$ cat config.mk
export PLATFORM = ihp-sg13g2
export DESIGN_NAME = eth_rxmii_deframer_flat
export DESIGN_NICKNAME = d
export VERILOG_FILES = /design/src/rtl/eth_rxmii_deframer_if.sv /design/src/rtl/eth_rxmii_deframer.sv /design/src/flat_wrapper.sv
export SDC_FILE = /design/constraint.sdc
export NUM_CORES = 1
export LEC_CHECK = 0
export BUFFER_PORTS_ARGS = -buffer_cell sg13g2_buf_4
export CORE_ASPECT_RATIO = 0.75
export CORE_MARGIN = 20
export CORE_UTILIZATION = 30
export CTS_CLUSTER_SIZE = 8
export DETAILED_ROUTE_END_ITERATION = 7
export PLACE_DENSITY = 0.46
export SLEW_MARGIN = 10
export SYNTH_ARGS = -nofsm -noshare
export SYNTH_HDL_FRONTEND = slang
export SYNTH_SLANG_ARGS = --single-unit
$ cat constraint.sdc
create_clock -name MRxClk -period 3.2 [get_ports MRxClk]
set_input_delay 0.16 -clock MRxClk [delete_from_list [all_inputs] [get_ports MRxClk]]
set_output_delay 0.16 -clock MRxClk [all_outputs]
set_load 0.02 [all_outputs]
$ cat src/rtl/eth_rxmii_deframer_if.sv
// Bundles the PHY-side MII receive signals, frame limits and the byte/status
// outputs of eth_rxmii_deframer. The master side drives the PHY stream; the deframer is the slave.
interface eth_rxmii_deframer_if;
  logic        MRxDV;
  logic [3:0]  MRxD;
  logic        MRxErr;
  logic [15:0] MinFL;
  logic [15:0] MaxFL;
  logic        HugEn;
  logic [7:0]  RxData;
  logic        RxValid;
  logic        RxStartFrm;
  logic        RxEndFrm;
  logic [15:0] ByteCnt;
  logic        CrcError;
  logic        LengthError;
  logic        DribbleNibble;
  logic        RxErrSeen;
  logic        Busy;

  modport master (
    output MRxDV, MRxD, MRxErr, MinFL, MaxFL, HugEn,
    input  RxData, RxValid, RxStartFrm, RxEndFrm, ByteCnt,
           CrcError, LengthError, DribbleNibble, RxErrSeen, Busy
  );

  modport slave (
    input  MRxDV, MRxD, MRxErr, MinFL, MaxFL, HugEn,
    output RxData, RxValid, RxStartFrm, RxEndFrm, ByteCnt,
           CrcError, LengthError, DribbleNibble, RxErrSeen, Busy
  );
endinterface

$ cat src/rtl/eth_rxmii_deframer.sv
// Receive MII deframer: strips preamble/SFD, assembles bytes, reports per-frame status.
// Define ETH_RX_CRC_CHECK_EN to build the FCS checker; otherwise CrcError is tied low.
module eth_rxmii_deframer #(
  parameter int unsigned MIN_PRE_NIB = 2,
  parameter logic [31:0] CRC_RESIDUE = 32'hC704DD7B
) (
  input logic MRxClk,
  input logic Reset,
  eth_rxmii_deframer_if.slave bus
);

  typedef enum logic [2:0] {IDLE, PREAMBLE, DATA_LO, DATA_HI, DROP} state_t;

  localparam logic [3:0] MIN_PRE = 4'(MIN_PRE_NIB);

  state_t      state;
  logic [3:0]  pre_cnt;
  logic [3:0]  low_nib;
  logic        frame_flag;
  logic        start_pending;
  logic [7:0]  rx_data;
  logic        rx_valid;
  logic        start_frm;
  logic        end_frm;
  logic [15:0] byte_cnt;
  logic        length_error;
  logic        dribble;
  logic        err_seen;
  logic        crc_error;
  logic        sfd_ok;
  logic        trunc;

  assign sfd_ok = (bus.MRxD == 4'hD) && (pre_cnt >= MIN_PRE);
  assign trunc  = !bus.HugEn && (byte_cnt >= bus.MaxFL);

  // Main deframing FSM; strobes default low and are raised for a single cycle.
  always_ff @(posedge MRxClk or negedge Reset) begin
    if (!Reset) begin
      state         <= IDLE;
      pre_cnt       <= 4'd0;
      low_nib       <= 4'd0;
      frame_flag    <= 1'b0;
      start_pending <= 1'b0;
      rx_data       <= 8'd0;
      rx_valid      <= 1'b0;
      start_frm     <= 1'b0;
      end_frm       <= 1'b0;
      byte_cnt      <= 16'd0;
      length_error  <= 1'b0;
      dribble       <= 1'b0;
      err_seen      <= 1'b0;
    end else begin
      rx_valid  <= 1'b0;
      start_frm <= 1'b0;
      end_frm   <= 1'b0;
      case (state)
        IDLE: begin
          if (bus.MRxDV) begin
            if (bus.MRxD == 4'h5) begin
              state   <= PREAMBLE;
              pre_cnt <= 4'd1;
            end else begin
              state      <= DROP;
              frame_flag <= 1'b0;
            end
          end
        end
        PREAMBLE: begin
          if (!bus.MRxDV) begin
            state <= IDLE;
          end else if (bus.MRxD == 4'h5) begin
            if (pre_cnt != 4'hF) pre_cnt <= pre_cnt + 4'd1;
          end else if (sfd_ok) begin
            state         <= DATA_LO;
            byte_cnt      <= 16'd0;
            length_error  <= 1'b0;
            dribble       <= 1'b0;
            err_seen      <= 1'b0;
            start_pending <= 1'b1;
          end else begin
            state      <= DROP;
            frame_flag <= 1'b0;
          end
        end
        DATA_LO: begin
          if (bus.MRxDV) begin
            low_nib <= bus.MRxD;
            if (bus.MRxErr) err_seen <= 1'b1;
            state <= DATA_HI;
          end else begin
            end_frm      <= 1'b1;
            length_error <= length_error | (byte_cnt < bus.MinFL);
            state        <= IDLE;
          end
        end
        DATA_HI: begin
          if (bus.MRxDV) begin
            if (bus.MRxErr) err_seen <= 1'b1;
            // An over-length byte is swallowed and the rest of the frame discarded.
            if (trunc) begin
              length_error <= 1'b1;
              frame_flag   <= 1'b1;
              state        <= DROP;
            end else begin
              rx_data       <= {bus.MRxD, low_nib};
              rx_valid      <= 1'b1;
              start_frm     <= start_pending;
              start_pending <= 1'b0;
              if (byte_cnt != 16'hFFFF) byte_cnt <= byte_cnt + 16'd1;
              state <= DATA_LO;
            end
          end else begin
            end_frm      <= 1'b1;
            dribble      <= 1'b1;
            length_error <= length_error | (byte_cnt < bus.MinFL);
            state        <= IDLE;
          end
        end
        DROP: begin
          if (!bus.MRxDV) begin
            end_frm    <= frame_flag;
            frame_flag <= 1'b0;
            state      <= IDLE;
          end
        end
        default: state <= IDLE;
      endcase
    end
  end

`ifdef ETH_RX_CRC_CHECK_EN
  function automatic logic [31:0] crc_nibble(input logic [31:0] c, input logic [3:0] d);
    logic [31:0] r;
    r = c;
    for (int i = 0; i < 4; i++) begin
      if (r[31] ^ d[i]) r = {r[30:0], 1'b0} ^ 32'h04C11DB7;
      else              r = {r[30:0], 1'b0};
    end
    return r;
  endfunction

  logic [31:0] crc;

  // CRC advances a whole byte at a time so a trailing dribble nibble never enters it.
  always_ff @(posedge MRxClk or negedge Reset) begin
    if (!Reset) begin
      crc       <= 32'hFFFFFFFF;
      crc_error <= 1'b0;
    end else begin
      case (state)
        PREAMBLE: begin
          if (bus.MRxDV && sfd_ok) begin
            crc       <= 32'hFFFFFFFF;
            crc_error <= 1'b0;
          end
        end
        DATA_LO: begin
          if (!bus.MRxDV) crc_error <= (crc != CRC_RESIDUE);
        end
        DATA_HI: begin
          if (bus.MRxDV) begin
            if (!trunc) crc <= crc_nibble(crc_nibble(crc, low_nib), bus.MRxD);
          end else begin
            crc_error <= (crc != CRC_RESIDUE);
          end
        end
        default: ;
      endcase
    end
  end
`else
  assign crc_error = 1'b0;
`endif

  assign bus.RxData        = rx_data;
  assign bus.RxValid       = rx_valid;
  assign bus.RxStartFrm    = start_frm;
  assign bus.RxEndFrm      = end_frm;
  assign bus.ByteCnt       = byte_cnt;
  assign bus.CrcError      = crc_error;
  assign bus.LengthError   = length_error;
  assign bus.DribbleNibble = dribble;
  assign bus.RxErrSeen     = err_seen;
  assign bus.Busy          = (state != IDLE);

endmodule

$ cat src/flat_wrapper.sv
// flat-port wrapper written by rule: the top's interface ports become plain ports
module eth_rxmii_deframer_flat 
#(
  parameter int unsigned MIN_PRE_NIB = 2,
  parameter logic [31:0] CRC_RESIDUE = 32'hC704DD7B
)
  (MRxClk, Reset, bus_MRxDV, bus_MRxD, bus_MRxErr, bus_MinFL, bus_MaxFL, bus_HugEn, bus_RxData, bus_RxValid, bus_RxStartFrm, bus_RxEndFrm, bus_ByteCnt, bus_CrcError, bus_LengthError, bus_DribbleNibble, bus_RxErrSeen, bus_Busy);
  eth_rxmii_deframer_if bus_i ();
  input logic MRxClk;
  input logic Reset;
  input wire logic [$bits(bus_i.MRxDV)-1:0] bus_MRxDV;
  input wire logic [$bits(bus_i.MRxD)-1:0] bus_MRxD;
  input wire logic [$bits(bus_i.MRxErr)-1:0] bus_MRxErr;
  input wire logic [$bits(bus_i.MinFL)-1:0] bus_MinFL;
  input wire logic [$bits(bus_i.MaxFL)-1:0] bus_MaxFL;
  input wire logic [$bits(bus_i.HugEn)-1:0] bus_HugEn;
  output wire logic [$bits(bus_i.RxData)-1:0] bus_RxData;
  output wire logic [$bits(bus_i.RxValid)-1:0] bus_RxValid;
  output wire logic [$bits(bus_i.RxStartFrm)-1:0] bus_RxStartFrm;
  output wire logic [$bits(bus_i.RxEndFrm)-1:0] bus_RxEndFrm;
  output wire logic [$bits(bus_i.ByteCnt)-1:0] bus_ByteCnt;
  output wire logic [$bits(bus_i.CrcError)-1:0] bus_CrcError;
  output wire logic [$bits(bus_i.LengthError)-1:0] bus_LengthError;
  output wire logic [$bits(bus_i.DribbleNibble)-1:0] bus_DribbleNibble;
  output wire logic [$bits(bus_i.RxErrSeen)-1:0] bus_RxErrSeen;
  output wire logic [$bits(bus_i.Busy)-1:0] bus_Busy;
  assign bus_i.MRxDV = bus_MRxDV;
  assign bus_i.MRxD = bus_MRxD;
  assign bus_i.MRxErr = bus_MRxErr;
  assign bus_i.MinFL = bus_MinFL;
  assign bus_i.MaxFL = bus_MaxFL;
  assign bus_i.HugEn = bus_HugEn;
  assign bus_RxData = bus_i.RxData;
  assign bus_RxValid = bus_i.RxValid;
  assign bus_RxStartFrm = bus_i.RxStartFrm;
  assign bus_RxEndFrm = bus_i.RxEndFrm;
  assign bus_ByteCnt = bus_i.ByteCnt;
  assign bus_CrcError = bus_i.CrcError;
  assign bus_LengthError = bus_i.LengthError;
  assign bus_DribbleNibble = bus_i.DribbleNibble;
  assign bus_RxErrSeen = bus_i.RxErrSeen;
  assign bus_Busy = bus_i.Busy;
  eth_rxmii_deframer #(.MIN_PRE_NIB(MIN_PRE_NIB), .CRC_RESIDUE(CRC_RESIDUE)) u_core (.MRxClk(MRxClk), .Reset(Reset), .bus(bus_i));
endmodule
==> flow_summary.json, run 1 <==
{
  "cp_cell_sequence": "xor2_1, a221oi_1, a221oi_1, a221oi_1, o21ai_1, nand3_1, inv_8, mux2_1",
  "vdd_drop_max_v": 0.002231,
  "yosysTopAreaCell": "dfrbpq_1",
  "ioPinCount": 73,
  "cts_resized": 0,
  "track_usage": 0.05894,
  "finalWorstSetupSlack_ns": 1.092,
  "slew_headroom": 0.7660,
  "syn_inst": 345,
  "final_cell_mix": "71 x buf_4, 43 x dfrbpq_1, 35 x o21ai_1, 28 x inv_1, 28 x nand2b_1",
  "finalClockSkew_ns": 0.003533,
  "end_kind": "flip-flop",
  "num_vias": 2700,
  "highest_layer": "Metal4",
  "routabilityCongestion": 0.4794,
  "synth_area_leaders": "dfrbpq_1 41%, mux2_1 7.4%, o21ai_1 6.2%, nand2b_1 4.9%, nand2_1 3.7%",
  "rows": 29,
  "p_sw_frac": 0.1975,
  "antenna_found_initial": 0,
  "n_antenna_cell": 0,
  "max_cap_violations": 0,
  "synth_warnings": 1,
  "nFillCells": 1045,
  "cts.sinks": 43,
  "cp.arrival_ns": 2.16,
  "routed-wl-metal4_um": 78,
  "critPathMaxStageDelay_ns": 0.60,
  "tightest_slew_ns": 0.5866,
  "max_freq_mhz": 474.5,
  "combPwrFrac": 0.125,
  "final.setup.tns_ns": 0,
  "p_leak_nw": 671.8,
  "syn_avg_cell_area_sq_um": 14.96,
  "grt_overflow_total": 0,
  "path_clk_slew_ns": 0.03,
  "clock_tree.buffer_depth": 2,
  "p_seq_frac": 0.606,
  "dp_hpwl_um": 10350,
  "power_density_nw_per_um2": 206.9,
  "coreArea_sq_um": 16570,
  "pwr-share-clk": 0.269,
  "remaining_drc_errors": 0,
  "worstSetupStartpointType": "flip-flop",
  "grt_max_degree": 9,
  "grt_pass1_vias": 2944,
  "drtIter0Drc": 103,
  "synth_area_sq_um": 5162,
  "cts_tree": "done",
  "die_area_sq_um": 29410,
  "p_int_mw": 1.067,
  "layout_commonest_cell": "buf_4",
  "hp-class": "input port to asynchronous set/reset pin",
  "wl_um": 12580,
  "ys_ff_latch": 43,
  "drive_gt1_frac": 0.2018,
  "drt_pass1_iterations": 4,
  "die_w_um": 191.5,
  "clk_latency_ns": 0.17,
  "ctsHoldBuffers": 0,
  "setup_viol": 0,
  "fanout_violations": 0,
  "port_buffers": 71,
  "routedWlPerCell_um": 28.84,
  "worstSetupPathType": "flip-flop to flip-flop",
  "cp_common_cell": "a221oi_1",
  "timing.final.crit_share": 0.6587,
  "syn_to_final_growth_pct": 24.57,
  "r2r_start": "u_core.bus.ByteCnt[2]$_DFFE_PN0P_",
  "nNetsFinal": 474,
  "required_ns": 3.25,
  "via_per_inst": 6.193,
  "hold_viol_final": 0,
  "cts_buffers": 9,
  "syn-num-nets": 386,
  "wl_metal2_um": 6239,
  "ys_seq_area_frac": 0.4081,
  "grt_pass1_wl_um": 19780,
  "netlist.area_leader.share": 0.4081,
  "cpMaxStageDelayCell": "nand3_1",
  "drv_slew": 0,
  "crit_fanout": 8,
  "wl_metal3_um": 6257,
  "dpl_worst_slack_ns": 1.040,
  "h-tree-depth": 3,
  "p_sw_mw": 0.2628,
  "outcome": "complete, no violations",
  "cts_root_buffer": "buf_8",
  "synth_cell_types": 38,
  "rsz0062_at_grt": "no",
  "period_needed_ns": 2.108,
  "ant_nets": 0,
  "initial_utilization": 0.3114,
  "cts_setup_buffers": 0,
  "rr_worst_depth": 8,
  "taps": 0,
  "die_y_um": 153.6,
  "startpoint": "u_core.bus.ByteCnt[2]$_DFFE_PN0P_"
}
kinds of logic (layout without fill, tap and decap cells):
logic type / count (synthesis) / in the layout / synth area share
buf+inv: 36 / 127 / 0.05343
simple gates: 159 / 159 / 0.2900
xor+xnor: 5 / 5 / 0.01406
compound gates: 80 / 80 / 0.1591
mux: 21 / 21 / 0.07382
flops: 43 / 43 / 0.4081
other cells: 1 / 1 / 0.001406
synth_stat cells:
master and instances:
nor3_1 7, nand4_1 7, xnor2_1 2, a21oi_1 15, inv_2 1, buf_1 5
buf_8 2, nand2_2 1, or2_1 5, nor4_1 3, xor2_1 3, dfrbpq_1 43
nand2_1 26, a21o_1 11, nand2b_1 28, and2_1 5, or4_1 1, or3_1 1
nor3_2 1, nor2_1 23, a22oi_1 13, nor2_2 1, inv_8 1, buf_4 1
nor2b_1 9, nand3_1 20, and3_1 5, and3_2 1, nand3b_1 2, inv_1 23
o21ai_1 35, buf_2 3, tielo 1, nor2b_2 1, a221oi_1 6, nor4_2 1
and4_1 11, mux2_1 21
per-stage QoR:
| step | power (mW) | util | instances | cell area (sq um) | hold slack, ns |
|---|---|---|---|---|---|
| floorplan | 0.8936 | - | 345 | 5162 | 0.2555 |
| global placement | 0.9809 | 0.3735 | 422 | 6191 | 0.2752 |
| detailed placement | 0.9797 | 0.3735 | 422 | 6191 | 0.2777 |
| CTS | 1.341 | 0.3880 | 436 | 6430 | 0.1749 |
| global route | 1.381 | 0.3880 | 436 | 6430 | 0.1731 |
| finish | 1.330 | 0.3880 | 436 | 6430 | 0.1835 |
worst max-delay path, delay by kind of cell (launching register included):
kind / cells / cell delay [ns]
AO/OA/AOI/OAI: 4 / 0.73
XOR/XNOR: 1 / 0.14
buffers and inverters: 1 / 0.09
flip-flops: 1 / 0.26
multiplexers: 1 / 0.17
AND/OR/NAND/NOR: 1 / 0.60
power by group through the flow:
stage / Sequential, mW / Clock (mW) / Combinational [mW]
2_1_floorplan: 0.808 / 0 / 0.0853
3_3_place_gp: 0.812 / 0 / 0.169
3_5_place_dp: 0.813 / 0 / 0.167
4_1_cts: 0.806 / 0.366 / 0.168
5_1_grt: 0.810 / 0.385 / 0.185
6_report: 0.806 / 0.358 / 0.166
area by class of cell:
type	instances	area, sq um	share of cell area
clock buffer	9	212.3	0.03301
inverter	25	150.6	0.02342
tie	1	7.258	0.001129
timing repair buffer	88	1154	0.1795
clock inverter	5	27.22	0.004233
multi-input combinational	265	2772	0.4312
sequential	43	2107	0.3276
routing by layer:
layer	vias to the layer above	GRT usage
Metal4	0	0
Metal3	18	0.1053
Metal5	-	0
Metal2	1249	0.1331
Metal1	1433	-
sequential cells by signal, indices dropped and copies added, names as in the netlist, 3 cells and up:
name,count
u_core.low_nib,4
u_core.bus.ByteCnt,16
u_core.pre_cnt,4
u_core.state,3
u_core.bus.RxData,8
worst paths after layout:
kind	end	slack [ns]
hold / removal	u_core.start_pending$_DFFE_PN0P_	0.18
setup / recovery	u_core.bus.RxData[1]$_DFFE_PN0P_	1.09
min in group MRxClk	u_core.low_nib[3]$_DFFE_PN0P_	0.18
hold reg to reg	u_core.bus.RxStartFrm$_DFF_PN0_	0.28
max in group asynchronous	u_core.bus.ByteCnt[5]$_DFFE_PN0P_	2.49
setup reg to reg	u_core.bus.RxData[1]$_DFFE_PN0P_	1.09
(Power assumes the default switching activity.)
==> run 2: changes to the inputs <==
ABC_AREA = 1   (was unset)
clock period = 2.15 ns   (was 3.2 ns; I/O delays follow)
==> flow_summary.json, run 2 <==
{
  "die_y_um": 151.5,
  "tightest_slew_ns": 0.2459,
  "startpoint": "u_core.bus.ByteCnt[2]$_DFFE_PN0P_",
  "r2r-end": "u_core.bus.ByteCnt[9]$_DFFE_PN0P_",
  "grt_max_degree": 9,
  "cts_buffers": 9,
  "antenna_found_initial": 0,
  "grt_util_metal3": 0.09769,
  "ys_seq_area_frac": 0.4239,
  "clock_tree.buffer_depth": 2,
  "hold_viol_final": 0,
  "outcome": "complete, no violations",
  "wl_um": 11350,
  "drt_pass1_iterations": 4,
  "nNetsFinal": 527,
  "synth_warnings": 1,
  "syn_inst": 384,
  "ys_ff_latch": 43,
  "grt_overflow_total": 0,
  "rr_worst_depth": 16,
  "setup_viol": 0,
  "initial_utilization": 0.3166,
  "layout.cells.non_filler": 489,
  "cp.arrival_ns": 1.96,
  "finalClockSkew_ns": 0.002674,
  "cts_root_buffer": "buf_8",
  "coreArea_sq_um": 15700,
  "worstSetupStartpointType": "flip-flop",
  "finish.utilization": 0.4013,
  "final.setup.tns_ns": 0,
  "grt_pass1_vias": 2859,
  "h-tree-depth": 3,
  "via_per_inst": 5.387,
  "synth_cell_types": 27,
  "power_density_nw_per_um2": 303.4,
  "cts_tree": "done",
  "syn_to_final_growth_pct": 26.76,
  "drtIter0Drc": 80,
  "fanout_violations": 0,
  "grt.metal4_usage": 0,
  "syn-num-nets": 425,
  "slew_headroom": 0.9019,
  "dp_cells": 470,
  "hp-class": "input port to flip-flop",
  "die_w_um": 188.6,
  "track_usage": 0.05450,
  "routabilityCongestion": 0.4872,
  "n_antenna_cell": 0,
  "routedWlPerCell_um": 23.20,
  "vdd_drop_max_v": 0.002501,
  "required_ns": 2.19,
  "path_depth": 16,
  "p_leak_nw": 613.9,
  "yosys-top-cells-count": "76 x nand2_1, 70 x inv_1, 44 x nor2_1",
  "fin_area_sq_um": 6300,
  "yosysMostFrequentCell": "nand2_1",
  "cpMaxStageDelayCell": "dfrbpq_2",
  "grt_util_metal2": 0.1227,
  "num_vias": 2634,
  "cp_cell_sequence": "nand3_1, nor2_2, nand3_1, nor2_2, nand2_2, nor2_2, nand2_2, nor3_2, nand3_1, nor2_2, nand2_1, nand3_1, buf_2, buf_4, nand2_2, o21ai_1",
  "taps": 0,
  "netlist.area_leader.share": 0.4239,
  "synth_area_leaders": "dfrbpq_1 42%, nand2_1 11%, inv_1 7.7%, nor2_1 6.4%, o21ai_1 4.7%",
  "syn_avg_cell_area_sq_um": 12.94,
  "path_clk_slew_ns": 0.03,
  "largest_reg_flops": 16,
  "ioPinCount": 73,
  "remaining_drc_errors": 0,
  "die_area_sq_um": 28570,
  "rows": 28,
  "dp_hpwl_um": 9451,
  "crit_fanout": 8,
  "worstHoldStart": "bus_MRxDV",
  "grt_pass1_wl_um": 17780,
  "drv_slew": 0,
  "worstSetupPathType": "flip-flop to flip-flop",
  "postPlaceCellArea_sq_um": 6017,
  "crit_buf_inv": 2,
  "layout_commonest_cell": "nand2_1",
  "timing.hold.ws_ns": 0.09596,
  "period_needed_ns": 1.915,
  "timing.final.crit_share": 0.8905,
  "r2r_slack_ns": 0.24,
  "end_kind": "flip-flop",
  "yosysTopAreaCell": "dfrbpq_1",
  "cts.sinks": 43,
  "ys.flop_type": "dfrbpq_1",
  "max_freq_mhz": 522.3,
  "ctsHoldBuffers": 0,
  "clk_latency_ns": 0.17,
  "ant_nets": 0,
  "synth_area_sq_um": 4970,
  "max_cap_violations": 0,
  "r2r_start": "u_core.bus.ByteCnt[2]$_DFFE_PN0P_",
  "final_cell_mix": "76 x nand2_1, 75 x inv_1, 72 x buf_4, 44 x nor2_1, 42 x dfrbpq_1",
  "critPathTopFamily": "simple AND/OR/NAND/NOR gates",
  "endpoint": "u_core.bus.ByteCnt[9]$_DFFE_PN0P_",
  "drive_gt1_frac": 0.2249,
  "top_usage_layer": "Metal2",
  "port_buffers": 71,
  "critPathMaxStageDelay_ns": 0.22
}
==> run 2: what timing repair did <==
item	4_1_cts	5_1_grt
gates resized for setup	0	2
setup buffers	0	5
setup endpoints to repair	0	12
endpoints found under the hold margin	0	0
==> run 2: area by class of cell <==
class | instances | area [sq um]
fill | 1044 | 9399
multi-input combinational | 261 | 2293
sequential | 43 | 2108
timing repair buffer | 98 | 1256
inverter | 72 | 395.5
clock buffer | 9 | 212.3
clock inverter | 5 | 27.22
tie | 1 | 7.258
==> run 2: kinds of logic after synthesis <==
logic type | share of synthesized area
XOR/XNOR | 0.002921
AO/OA/AOI/OAI | 0.1368
multiplexers | 0.01461
other | 0.001461
flip-flops | 0.4239
buffers and inverters | 0.1132
AND/OR/NAND/NOR | 0.3071
==> run 2: worst min path at each step <==
| stage | slack, ns | end | cells past startpoint |
|---|---|---|---|
| 6_report | 0.1 | u_core.bus.RxEndFrm$_DFF_PN0_ | 2 |
| 4_1_cts | 0.09 | u_core.bus.RxEndFrm$_DFF_PN0_ | 2 |
| 3_5_place_dp | 0.27 | u_core.bus.RxStartFrm$_DFF_PN0_ | 1 |
| 2_1_floorplan | 0.16 | u_core.bus.RxEndFrm$_DFF_PN0_ | 1 |
| 5_1_grt | 0.09 | u_core.bus.RxEndFrm$_DFF_PN0_ | 2 |
| 3_3_place_gp | 0.27 | u_core.bus.RxStartFrm$_DFF_PN0_ | 1 |
==> run 2: worst register-to-register path: cells and delay by family (launching register included) <==
kind | cells | stage delay, ns
AOI/OAI and AO/OA | 1 | 0.04
DFF | 1 | 0.22
buffers and inverters | 2 | 0.26
and+or+nand+nor | 13 | 1.27
==> run 2: per-layer routing <==
layer | up-vias | routed length [um]
Metal5 | - | 0
Metal4 | 0 | 4
Metal3 | 2 | 5644
Metal2 | 1168 | 5698
Metal1 | 1464 | -
==> run 2: metrics by stage <==
stage / setup WS, ns / power (mW)
after global routing: -0.01108 / 1.986
after floorplan: 0.4009 / 1.281
after CTS: 0.09727 / 1.926
after global placement: 0.1817 / 1.391
after detailed placement: 0.1126 / 1.391
final: 0.2354 / 1.911
==> run 2: report_power, final <==
group / internal [mW] / total (mW) / switching, mW
combinational: 0.0994 / 0.213 / 0.113
sequential: 1.15 / 1.17 / 0.0206
clock: 0.315 / 0.532 / 0.217
==> run 3: changes to the inputs <==
ABC_AREA = unset   (was 1)
BUFFER_PORTS_ARGS = -buffer_cell sg13g2_buf_2   (was -buffer_cell sg13g2_buf_4)
==> flow_summary.json, run 3 (same netlist as run 1, synthesis figures left out) <==
{
  "grt_overflow_total": 0,
  "rows": 29,
  "h-tree-depth": 3,
  "p_leak_nw": 678.9,
  "ctsHoldBuffers": 0,
  "cp_cell_sequence": "inv_1, nor2_1, nand2_1, a21o_1, nor4_2, buf_2, o21ai_1, mux2_1",
  "period_needed_ns": 1.813,
  "drt_pass1_iterations": 4,
  "nNetsFinal": 481,
  "cts_root_buffer": "buf_8",
  "max_freq_mhz": 551.5,
  "rsz0062_at_grt": "no",
  "coreArea_sq_um": 16570,
  "endpoint": "u_core.bus.ByteCnt[12]$_DFFE_PN0P_",
  "die_y_um": 153.6,
  "wl_um": 12640,
  "largest_reg_flops": 16,
  "outcome": "complete, no violations",
  "final-seq-area_sq_um": 2107,
  "ioPinCount": 73,
  "layout_commonest_cell": "buf_2",
  "crit_fanout": 8,
  "grt_max_degree": 9,
  "critPathMaxStageDelay_ns": 0.28,
  "required_ns": 2.21,
  "routedWlPerCell_um": 28.53,
  "ant_nets": 0,
  "tightest_slew_ns": 0.4939,
  "startpoint": "u_core.state[0]$_DFFE_PN0P_",
  "initial_utilization": 0.3114,
  "track_usage": 0.05851,
  "cts_buffers": 9,
  "slew_headroom": 0.8030,
  "power_mw": 1.957,
  "crit_buf_inv": 2,
  "syn_to_final_growth_pct": 18.24,
  "nFillCells": 1090,
  "r2r_slack_ns": 0.34,
  "path_clk_slew_ns": 0.03,
  "hp-class": "input port to flip-flop",
  "final_cell_mix": "72 x buf_2, 43 x dfrbpq_1, 35 x o21ai_1, 28 x inv_1, 28 x nand2b_1",
  "num_vias": 2755,
  "end_kind": "flip-flop",
  "routabilityCongestion": 0.4862,
  "antenna_found_initial": 0,
  "r2r-end": "u_core.bus.ByteCnt[12]$_DFFE_PN0P_",
  "final.setup.tns_ns": 0,
  "setup_viol": 0,
  "via_per_inst": 6.219,
  "cpMaxStageDelayCell": "nor4_2",
  "cp.arrival_ns": 1.87,
  "fanout_violations": 0,
  "clock_tree.buffer_depth": 2,
  "finalClockSkew_ns": 0.003582,
  "multiInputGateArea_sq_um": 2772,
  "remaining_drc_errors": 0,
  "clk_latency_ns": 0.17,
  "die_area_sq_um": 29410,
  "r2r_start": "u_core.state[0]$_DFFE_PN0P_",
  "critPathTopFamily": "simple AND/OR/NAND/NOR gates",
  "grt_pass1_vias": 2916,
  "drive_gt1_frac": 0.2032,
  "taps": 0,
  "drv_slew": 0,
  "drtIter0Drc": 150,
  "cts_tree": "done",
  "n_antenna_cell": 0,
  "hold_viol_final": 0,
  "die_w_um": 191.5,
  "cts.sinks": 43,
  "grt_pass1_wl_um": 19580,
  "worstSetupPathType": "flip-flop to flip-flop",
  "max_cap_violations": 0,
  "worstSetupStartpointType": "flip-flop",
  "port_buffers": 71,
  "path_depth": 8,
  "timing.final.crit_share": 0.8434,
  "rr_worst_depth": 8,
  "dp_hpwl_um": 10170,
  "vdd_drop_max_v": 0.002301,
  "power_density_nw_per_um2": 320.7
}
run 3: cell types whose count changed in the layout (fill, tap and decap cells not counted), moves of 9 or more:
cell and delta:
a21o_1 +10, and4_1 +11, buf_2 +69, buf_4 -71
inv_1 -47, mux2_1 +17, nand2_1 -50, nand2_2 -16
nand2b_1 +20, nor2_1 -21, o21ai_1 +9
run 3: how the worst min path moves through the flow:
stage                                     startpoint                                 to  slack, ns  depth (start not counted)
finish                                   bus_MRxD[3]   u_core.bus.RxData[7]$_DFFE_PN0P_       0.15                          2
global route                             bus_MRxD[1]   u_core.bus.RxData[5]$_DFFE_PN0P_       0.14                          2
CTS                                      bus_MRxD[3]   u_core.bus.RxData[7]$_DFFE_PN0P_       0.13                          2
detailed placement  u_core.start_pending$_DFFE_PN0P_    u_core.bus.RxStartFrm$_DFF_PN0_       0.27                          2
global placement    u_core.start_pending$_DFFE_PN0P_    u_core.bus.RxStartFrm$_DFF_PN0_       0.28                          2
floorplan                                      Reset  u_core.bus.ByteCnt[0]$_DFFE_PN0P_       0.20                          0
run 3: what timing repair did:
| item | CTS | global route |
|---|---|---|
| setup buffers | 0 | 2 |
| setup endpoints to repair | 0 | 8 |
| gates resized for setup | 0 | 0 |
run 3: area by class of cell:
cell class                      count  area share
Multi-Input combinational cell    265      0.4542
Tie cell                            1    0.001189
Clock buffer                        9     0.03478
Inverter                           25     0.02467
Timing Repair Buffer               95      0.1356
Sequential cell                    43      0.3451
Clock inverter                      5    0.004459
run 3: layer usage:
| layer | vias to the layer above | track usage | wire, um |
|---|---|---|---|
| Metal1 | 1451 | - | - |
| Metal2 | 1273 | 0.1414 | 6601 |
| Metal3 | 31 | 0.09740 | 5940 |
| Metal4 | 0 | 0 | 95 |
| Metal5 | - | 0 | 0 |
run 3: power breakdown:
group / switching (mW) / internal [mW]
clock: 0.217 / 0.315
combinational: 0.119 / 0.103
sequential: 0.0568 / 1.15
total: 0.393 / 1.56
run 3: stage by stage:
| stage | worst slack [ns] | utilization | area (sq um) | std cells | hold slack, ns |
|---|---|---|---|---|---|
| floorplan | 0.6514 | - | 5162 | 345 | 0.2045 |
| global placement | 0.2551 | 0.3525 | 5842 | 427 | 0.2754 |
| detailed placement | 0.1666 | 0.3525 | 5842 | 427 | 0.2716 |
| CTS | 0.1508 | 0.3669 | 6082 | 441 | 0.1346 |
| global route | 0.2035 | 0.3683 | 6104 | 443 | 0.1367 |
| finish | 0.3367 | 0.3683 | 6104 | 443 | 0.1453 |
